$ cat src/rtl/sys_csr_file.sv
// sys_csr_file: machine-mode CSR file with 64-bit mcycle/minstret counters.
// Serves one read/write/set/clear request at a time through IDLE -> EXEC -> RESP.
module sys_csr_file #(
  parameter int          DATA_WIDTH = 32,
  parameter int unsigned HART_ID    = 0
) (
  input  logic                  i_clk,
  input  logic                  i_rst_n,
  input  logic                  i_req_valid,
  output logic                  o_req_ready,
  input  logic [1:0]            i_req_op,
  input  logic [11:0]           i_req_addr,
  input  logic                  i_req_wen,
  input  logic [DATA_WIDTH-1:0] i_req_wdata,
  output logic                  o_resp_valid,
  input  logic                  i_resp_ready,
  output logic [DATA_WIDTH-1:0] o_resp_rdata,
  output logic                  o_resp_illegal,
  input  logic                  i_retire
);

  typedef enum logic [1:0] {S_IDLE, S_EXEC, S_RESP} state_t;

  localparam logic [1:0] OP_RW = 2'b00;
  localparam logic [1:0] OP_RS = 2'b01;
  localparam logic [1:0] OP_RC = 2'b10;
  localparam logic [1:0] OP_RO = 2'b11;
  localparam logic [DATA_WIDTH-1:0] HART_VAL = DATA_WIDTH'(HART_ID);

  state_t                r_state;
  logic [1:0]            r_op;
  logic [11:0]           r_addr;
  logic                  r_wen;
  logic [DATA_WIDTH-1:0] r_wdata;
  logic [DATA_WIDTH-1:0] r_mtvec;
  logic [DATA_WIDTH-1:0] r_mscratch;
  logic [DATA_WIDTH-1:0] r_mepc;
  logic [DATA_WIDTH-1:0] r_mcause;
  logic [63:0]           r_mcycle;
  logic [63:0]           r_minstret;
  logic                  r_resp_valid;
  logic                  r_resp_illegal;
  logic [DATA_WIDTH-1:0] r_resp_rdata;

  logic [DATA_WIDTH-1:0] w_old;
  logic [DATA_WIDTH-1:0] w_new;
  logic                  w_mapped;
  logic                  w_do_write;
  logic                  w_illegal;
  logic                  w_commit;
  logic [63:0]           w_mcycle_inc;
  logic [63:0]           w_mcycle_next;
  logic [63:0]           w_minstret_inc;
  logic [63:0]           w_minstret_next;

  // Read mux over the latched address; user-level counter names alias the machine ones.
  always_comb begin
    w_old    = '0;
    w_mapped = 1'b1;
    case (r_addr)
      12'h305:          w_old = r_mtvec;
      12'h340:          w_old = r_mscratch;
      12'h341:          w_old = r_mepc;
      12'h342:          w_old = r_mcause;
      12'hB00, 12'hC00: w_old = r_mcycle[31:0];
      12'hB80, 12'hC80: w_old = r_mcycle[63:32];
      12'hB02, 12'hC02: w_old = r_minstret[31:0];
      12'hB82, 12'hC82: w_old = r_minstret[63:32];
      12'hF14:          w_old = HART_VAL;
      default:          w_mapped = 1'b0;
    endcase
  end

  assign w_do_write = r_wen && (r_op != OP_RO);
  assign w_illegal  = !w_mapped || (w_do_write && (r_addr[11:10] == 2'b11));
  assign w_commit   = (r_state == S_EXEC) && w_do_write && !w_illegal;

  always_comb begin
    case (r_op)
      OP_RS:   w_new = w_old | r_wdata;
      OP_RC:   w_new = w_old & ~r_wdata;
      default: w_new = r_wdata;
    endcase
  end

  // A written half takes the written value; a low-half write also suppresses the carry.
  always_comb begin
    w_mcycle_inc    = r_mcycle + 64'd1;
    w_minstret_inc  = r_minstret + {63'd0, i_retire};
    w_mcycle_next   = w_mcycle_inc;
    w_minstret_next = w_minstret_inc;
    if (w_commit) begin
      case (r_addr)
        12'hB00: w_mcycle_next   = {r_mcycle[63:32], w_new};
        12'hB80: w_mcycle_next   = {w_new, w_mcycle_inc[31:0]};
        12'hB02: w_minstret_next = {r_minstret[63:32], w_new};
        12'hB82: w_minstret_next = {w_new, w_minstret_inc[31:0]};
        default: ;
      endcase
    end
  end

  always_ff @(posedge i_clk) begin
    if (!i_rst_n) begin
      r_mtvec    <= '0;
      r_mscratch <= '0;
      r_mepc     <= '0;
      r_mcause   <= '0;
      r_mcycle   <= '0;
      r_minstret <= '0;
    end else begin
      r_mcycle   <= w_mcycle_next;
      r_minstret <= w_minstret_next;
      if (w_commit) begin
        case (r_addr)
          12'h305: r_mtvec    <= {w_new[DATA_WIDTH-1:2], 2'b00};
          12'h340: r_mscratch <= w_new;
          12'h341: r_mepc     <= {w_new[DATA_WIDTH-1:2], 2'b00};
          12'h342: r_mcause   <= w_new;
          default: ;
        endcase
      end
    end
  end

  always_ff @(posedge i_clk) begin
    if (!i_rst_n) begin
      r_state        <= S_IDLE;
      r_op           <= OP_RO;
      r_addr         <= '0;
      r_wen          <= 1'b0;
      r_wdata        <= '0;
      r_resp_valid   <= 1'b0;
      r_resp_rdata   <= '0;
      r_resp_illegal <= 1'b0;
    end else begin
      case (r_state)
        S_IDLE: begin
          if (i_req_valid) begin
            r_op    <= i_req_op;
            r_addr  <= i_req_addr;
            r_wen   <= i_req_wen;
            r_wdata <= i_req_wdata;
            r_state <= S_EXEC;
          end
        end
        S_EXEC: begin
          r_resp_rdata   <= w_illegal ? '0 : w_old;
          r_resp_illegal <= w_illegal;
          r_resp_valid   <= 1'b1;
          r_state        <= S_RESP;
        end
        S_RESP: begin
          if (i_resp_ready) begin
            r_resp_valid <= 1'b0;
            r_state      <= S_IDLE;
          end
        end
        default: r_state <= S_IDLE;
      endcase
    end
  end

  // Gated by reset so the block reads busy while reset is held and ready right after.
  assign o_req_ready    = (r_state == S_IDLE) && i_rst_n;
  assign o_resp_valid   = r_resp_valid;
  assign o_resp_rdata   = r_resp_rdata;
  assign o_resp_illegal = r_resp_illegal;

endmodule

$ cat config.mk
export PLATFORM = asap7
export DESIGN_NAME = sys_csr_file
export DESIGN_NICKNAME = d
export VERILOG_FILES = /design/src/rtl/sys_csr_file.sv
export SDC_FILE = /design/constraint.sdc
export NUM_CORES = 1
export LEC_CHECK = 0
export BUFFER_PORTS_ARGS = -buffer_cell BUFx2_ASAP7_75t_R
export CAP_MARGIN = 15
export CORE_MARGIN = 1
export CORE_UTILIZATION = 50
export CORNER = TC
export DETAILED_ROUTE_END_ITERATION = 7
export HOLD_SLACK_MARGIN = 15.0
export PLACE_DENSITY = 0.72
export SYNTH_ARGS = -nofsm -noshare
export SYNTH_HDL_FRONTEND = slang
export SYNTH_SLANG_ARGS = --single-unit
$ cat constraint.sdc
# times in ps, capacitances in fF
create_clock -name i_clk -period 390 [get_ports i_clk]
set_input_delay 19.5 -clock i_clk [delete_from_list [all_inputs] [get_ports i_clk]]
set_output_delay 19.5 -clock i_clk [all_outputs]
set_load 2 [all_outputs]
==> results of run 1 <==
[state kept, by name, summed over array words and instances, names as in the netlist]
signal and flops:
r_mtvec 30, r_op 2, r_minstret 64, r_wdata 32, r_state 2, r_addr 12
r_mcause 32, o_resp_illegal 1, r_wen 1, o_resp_valid 1, r_mscratch 32, r_mepc 30
o_resp_rdata 32, r_mcycle 64
[routing by layer]
metal	wire length, µm	share of wire, %	vias up	track usage [%]
M6	14	0.15	0	0
M4	1452	16	320	5.060
M1	-	-	8926	-
M7	0	0	-	0
M5	366	4.0	12	3.953
M2	2834	31	13750	35.85
M3	4478	49	2599	33.20
[kinds of logic (layout without fill, tap and decap cells)]
family,Yosys count,after routing
xor gates and xnor gates,36,36
AOI/OAI and AO/OA,666,667
DFF,335,335
buffers and inverters,262,839
and+or+nand+nor,812,812
[per-stage QoR]
stage | utilization [%] | instances
2_1_floorplan | - | 2111
3_3_place_gp | 56.44 | 2544
3_5_place_dp | 56.44 | 2544
4_1_cts | 61.74 | 2825
5_1_grt | 63.13 | 2861
6_report | 63.13 | 2861
[cell usage after synthesis]
cell type    n  area share [%]
OA33x2      15            0.80
NOR2x1      27            0.86
NAND2x1    236             7.6
AOI22x1      3            0.16
AOI211x1     9            0.58
OA22x2      59             3.1
XOR2x2      19             1.1
INVx1       97             1.6
OR5x1       36             1.5
AO31x2       1           0.085
BUFx3        1           0.032
DFFHQNx1   335              36
XNOR2x2     17             1.0
OR3x1      122             3.9
OA31x2       2            0.16
AO21x1     108             3.5
NOR3x1       1           0.059
AOI21x1     35             1.5
AND4x1      25            0.93
AND5x1       1           0.043
OA222x2     32             2.0
OA21x2      94             3.5
NAND3x1     12            0.70
AND3x1      83             2.7
OR2x2       49             1.6
OR4x1       91             3.4
OAI21x1     47             2.0
AO22x1      13            0.62
AND2x2     128             4.1
AND4x2       1           0.043
AO32x1       7            0.30
OA221x2      1           0.085
BUFx2      164             4.4
OA211x2    226             9.6
OAI22x1     14            0.75
[final timing paths]
kind	start	end	slack, ps	depth (start not counted)
worst max-delay path	r_addr[7]$_SDFFE_PN0P_	r_mscratch[14]$_SDFFE_PN0P_	-23	10
worst min-delay path	i_retire	r_minstret[0]$_SDFF_PN0_	22	6
worst max register to register	r_addr[7]$_SDFFE_PN0P_	r_mscratch[14]$_SDFFE_PN0P_	-23	10
worst min register to register	o_resp_rdata[30]$_SDFFE_PN0P_	o_resp_rdata[30]$_SDFFE_PN0P_	70	2
[placed cells by master (no fill, tap or decap), types with 27 or more instances in the layout]
cell,instances
BUFx3,317
INVx1,96
AND2x2,126
BUFx6f,81
DFFHQNx1,334
OR4x1,89
OA211x2,226
NOR2x1,27
AO21x1,108
AOI21x1,35
OR2x2,46
OA22x2,59
AND3x1,70
OAI21x1,47
OA21x2,94
BUFx2,292
OR5x1,34
OR3x1,116
OA222x2,32
NAND2x1,213
[critical path: cells and delay by family (launching register included)]
family,cells,cell delay [ps]
buf+inv,3,86
compound gates,3,80
simple gates,4,139
flops,1,69
[what timing repair did]
action	4_1_cts	5_1_grt
setup buffers	37	28
hold buffers	202	0
hold endpoints to repair	96	0
gates cloned	6	11
gates resized for setup	42	95
setup endpoints to repair	189	227
pin swaps	81	98
[power groups by stage]
stage	registers (µW)	logic, µW	clock network [µW]
CTS	1060	275	765
detailed placement	1090	229	0
global placement	1090	227	0
global route	1060	298	797
floorplan	1090	156	0
finish	1060	291	776
[cell type report]
cell class | count | area [µm²] | share of cell area, %
multi-input combinational | 1515 | 161.9 | 47.35
sequential | 335 | 97.70 | 28.57
timing repair buffer | 706 | 64.85 | 18.97
clock buffer | 26 | 6.765 | 1.978
tap | 172 | 5.016 | 1.467
inverter | 97 | 4.257 | 1.245
clock inverter | 10 | 1.443 | 0.4221
==> results.md, run 1 <==
* Status: finished, violations left
* Failing checks: setup timing
* Setup tns final at -1421 ps
* Overall Global Routing Usage at 16.06%
* Min-Delay Path Class: in -> reg
* Share of post-route cells with drive strength above 1 at between 50% and 60%
* Number of I/O pins at between 80 and 90
* Clock Power Share at 36.5%
* Fin crit share at 106.0%
* Post-Syn Instances at 2,111
* Core area at 541.7 µm²
* Grt ovf at 0
* Lkg Pwr at 0.3993 µW
* CTS tree: done
* Vias per Instance at 8.950
* First-pass GRT wire length at 12,870 µm
* Clk sinks at about 340
* Pre-CTS setup slack at -25.00 ps
* CTS root buf: BUFx8
* Largest family of logic cells by synthesized area: compound AO/OA/AOI/OAI gates
* DP Wirelength at 6200 µm
* Mapped cell area at 273.4 µm²
* Setup violations, final at 155
* GP Congestion at 0.6650
* Final slew viol count at 0
* Int Power at 1556 µW
* Arrival @ worst endpoint at 495 ps
* Placement Rows at between 80 and 90
* Fillers at 2,454
* DR WL/cell at 3.197 µm
* Slowest CP cell: DFFHQNx1
* Post-Syn Area per Cell at around 0.13 µm²
* Flop pwr share at between 40% and 50%
* DRT antenna net count at 0
* Final Cell Area at 341.9 µm²
* Worst EP required at 472 ps
* XOR/XNOR Fraction of Synth Area at 2.112%
* Hold_ws at 21.73 ps
* CTS Buf Count at 20
* Total power at 2127 µW
* Drt pass-1 iters at 5
* Die area at 644.2 µm²
* Crit path launch type: register
* Area growth, synth to finish at 25.09%
* Max FO, Critical Path at 32
* PortBufs at 86
* Least-Margin Pin Slew at 175.7 ps
* Simple-Gate Fraction of Synth Area at 27.36%
* Starting Density at 50.47%
* Power density cells at 6219 nW/µm²
* Die Span X at 25.38 µm
* Logic pwr share at 13.7%
* Crit path cell chain: BUFx3 > AND4x1 > AND3x2 > AOI22x1 > AO31x2 > BUFx6f > OR3x2 > BUFx10 > NAND2x1 > OA211x2
* FF+latch count, synth at roughly 340
* Max cap viols at 0
* Crit. End Element: register
* Adder-Cell Fraction of Synth Area at 0%
* H-tree level count at 1
* Synth cell types at 35
* Nets at 2,727
* Mapped Nets at 2,163
* Switching fraction of total power at 26.82%
* # diodes at 0
* Placed Area at around 300 µm²
* Yosys warns at 1
* Worst vdd ir at 0.003240 V
* Slew HR at about 45%
* Compound-gate portion of the synthesized area at 28.84%
* WS Path Type: reg -> reg
* Post-synthesis sequential area ratio at 35.74%
* RSZ-0062 raised after global routing: true
* Via count at ~26k
* Final wirelength at 9146 µm
* Number of global-route vias before repair at 21.79k
* Initial DRC count at ~840
* Crit path time final at around 410 ps
* Clk_skew at 12.70 ps
* Final setup margin at -23.33 ps
* Clock Path Buffers at 3
* Clock latency on the worst-skew pair at 97 ps
* DR DRC count at 0
* Die H at around 25 µm
* Peak Freq at roughly 2400 MHz
* Largest net degree at the start of global routing at 75
* Worst-path clk slew at 19 ps
* Psw at 570.3 µW
* Final Hold Fails at 0
* Crit-path max cell delay at between 60 and 70 ps
Note: power is estimated with default switching activity, not from simulation.
==> run 2, diff against run 1 <==
CORE_MARGIN = unset   (was 1)
clock period = 350 ps   (was 390 ps; I/O delays follow)
==> run 2 against run 1 <==
  * The run still ends with setup timing unresolved
  * Worst hold slack got worse by 0.61 ps
  * Sequential power grew 11%
  * Critical path depth up 1
  * First-iteration DRC count fell by 8.9%
  * Register-to-register slack lost 40 ps
  * Clock power increased by 13%
  * Total power rose by 13%
  * Core utilization rose by 2.5 points
  * Clock-buffer cell count down 2
  * Setup slack got worse by 40 ps
  * Flip-flop and latch count is the same
  * Clock skew down 1.2 ps
==> results.md, run 2 (synthesis results as in run 1) <==
* Final Hold Fails at 0 (unchanged)
* RSZ-0062 raised after global routing: true
* Max cap viols at 0 (unchanged)
* Final slew viol count at 0 (unchanged)
* Crit path launch type: register
* Arrival @ worst endpoint at 494 ps (-2 ps)
* Wire length on M2 at 2878 µm (+1.6%)
* Core area at 541.7 µm² (unchanged)
* Most common cell after layout, fill and taps aside: BUFx3
* Status: finished, violations left
* Setup violations, final at 281 (+81%)
* Largest net degree at the start of global routing at 108 (+44%)
* Final setup margin at -63.03 ps (-39.70 ps)
* Least-Margin Pin Slew at 264.3 ps (+88.66 ps)
* DR WL/cell at 3.257 µm (+1.9%)
* Clock Path Buffers at 3 (unchanged)
* Die area at 644.2 µm² (unchanged)
* GP Congestion at 0.6889 (+3.6%)
* # diodes at 0 (unchanged)
* Starting Density at 50.47% (unchanged)
* Peak Freq at 2421 MHz (about the same)
* Number of I/O pins at 87 (unchanged)
* Fin crit share at 118.0% (+12 points)
* H-tree level count at 1 (unchanged)
* Vias per Instance at 8.940 (-0.12%)
* Lkg Pwr at 0.4299 µW (+7.7%)
* Number of global-route vias before repair at 22.40k (+2.8%)
* Die Span X at 25.38 µm (unchanged)
* PortBufs at 86 (unchanged)
* Clock latency on the worst-skew pair at 97 ps (about the same)
* Grt ovf at 0 (unchanged)
* Die H at 25.38 µm (unchanged)
* CTS Buf Count at 20 (unchanged)
* Final Cell Area at 355.4 µm² (+3.9%)
* First-pass GRT wire length at 13,240 µm (+2.9%)
* Setup tns final at -11,403 ps (-9981 ps)
* Area growth, synth to finish at 30.02%
* Routed wl M4 at 1672 µm (+15%)
* WS Path Type: reg -> reg
* Via count at 26.47k (+3.4%)
* Placed Area at 311.3 µm² (+1.8%)
* R2R depth at 11 (+1)
* Final wirelength at 9644 µm (+5.4%)
* Fin util at 65.61% (+2.5 points)
* Worst vdd ir at 0.003446 V (+6.4%)
* Hold path depth at 5 (-1)
* Pre-CTS setup slack at -66.53 ps (-41.52 ps)
* Total power at 2401 µW (+13%)
* Crit. End Element: register
* Top routing layer used: M7
* DR DRC count at 0 (unchanged)
* Worst EP required at 431 ps (-41 ps)
* Slew HR at 17.40% (-28 points)
* Share of post-route cells with drive strength above 1 at 56.62% (+3.0 points)
* Overall Global Routing Usage at 16.60% (+0.53 points)
* Drt pass-1 iters at 4 (-1)
* Power density cells at 6756 nW/µm² (+8.6%)
* DRT antenna net count at 0 (unchanged)
* Most frequent cells in the layout: BUFx3 (389), DFFHQNx1 (334), BUFx2 (287)
* Clk sinks at 335 (unchanged)
* DP Wirelength at 6331 µm (+2.1%)
* Min-Delay Path Class: in -> reg
* Placement Rows at 86 (unchanged)
* M3 WL at 4684 µm (+4.6%)
* Max FO, Critical Path at 7 (-78%)
* Clk_skew at 11.48 ps (-1.224 ps)
* CTS root buf: BUFx8
* Crit path time final at 413.0 ps (-0.3036 ps)
* Failing checks: setup timing
* Largest registers: r_mcycle x64, r_minstret x64
* Initial DRC count at 767 (-8.9%)
* CTS tree: done
* Worst-path clk slew at 19 ps (about the same)
* Nets at 2,828 (+3.7%)
==> run 2: layout make-up <==
| type | instances | area [µm²] |
|---|---|---|
| Tap cell | 172 | 5.016 |
| Inverter | 97 | 4.287 |
| Clock inverter | 11 | 1.764 |
| Fill cell | 2339 | 186.3 |
| Clock buffer | 24 | 6.809 |
| Multi-Input combinational cell | 1517 | 164.2 |
| Timing Repair Buffer | 805 | 75.66 |
| Sequential cell | 335 | 97.70 |
==> run 2: repair_timing <==
item,CTS,global route
gates cloned,16,12
endpoints found under the hold margin,83,0
setup buffers,52,52
setup endpoints to repair,275,281
hold buffers,201,0
pin swaps,108,126
gates resized for setup,106,105
==> run 2: power by group <==
group / switching (µW) / internal [µW] / total [µW]
sequential: 26.1 / 1150 / 1180
combinational: 175 / 170 / 345
clock: 444 / 431 / 875
total: 645 / 1760 / 2400
==> run 2: final timing paths <==
path,from,end,slack (ps)
worst min-delay path,i_rst_n,r_mcycle[43]$_SDFFE_PN0P_,21
worst max register to register,r_addr[11]$_SDFFE_PN0P_,r_minstret[4]$_SDFF_PN0_,-63
worst max-delay path,r_addr[11]$_SDFFE_PN0P_,r_minstret[4]$_SDFF_PN0_,-63
worst min register to register,o_resp_rdata[25]$_SDFFE_PN0P_,o_resp_rdata[25]$_SDFFE_PN0P_,70
==> run 2: critical path, cell delays in order (launching register included) <==
cell and delay [ps]:
DFFHQNx1 65, BUFx3 29, NOR3x1 20, AOI22x1 26
BUFx6f 29, OR3x2 50, OA222x2 40, OA211x2 42
AOI21x1 27, BUFx6f 27, AO21x1 19, AND2x2 19
==> run 2: per-stage QoR <==
stage | std cells | hold slack [ps]
final | 2961 | 21.12
after global routing | 2961 | 16.05
after CTS | 2905 | 16.76
after detailed placement | 2601 | 43.08
after global placement | 2601 | 42.98
after floorplan | 2111 | 24.54
==> run 2: routing by layer <==
| metal | GRT usage [%] | up-vias |
|---|---|---|
| M7 | 0.07810 | - |
| M6 | 0 | 8 |
| M5 | 3.916 | 28 |
| M4 | 5.744 | 330 |
| M3 | 34.28 | 2820 |
| M2 | 36.70 | 14150 |
| M1 | - | 9130 |
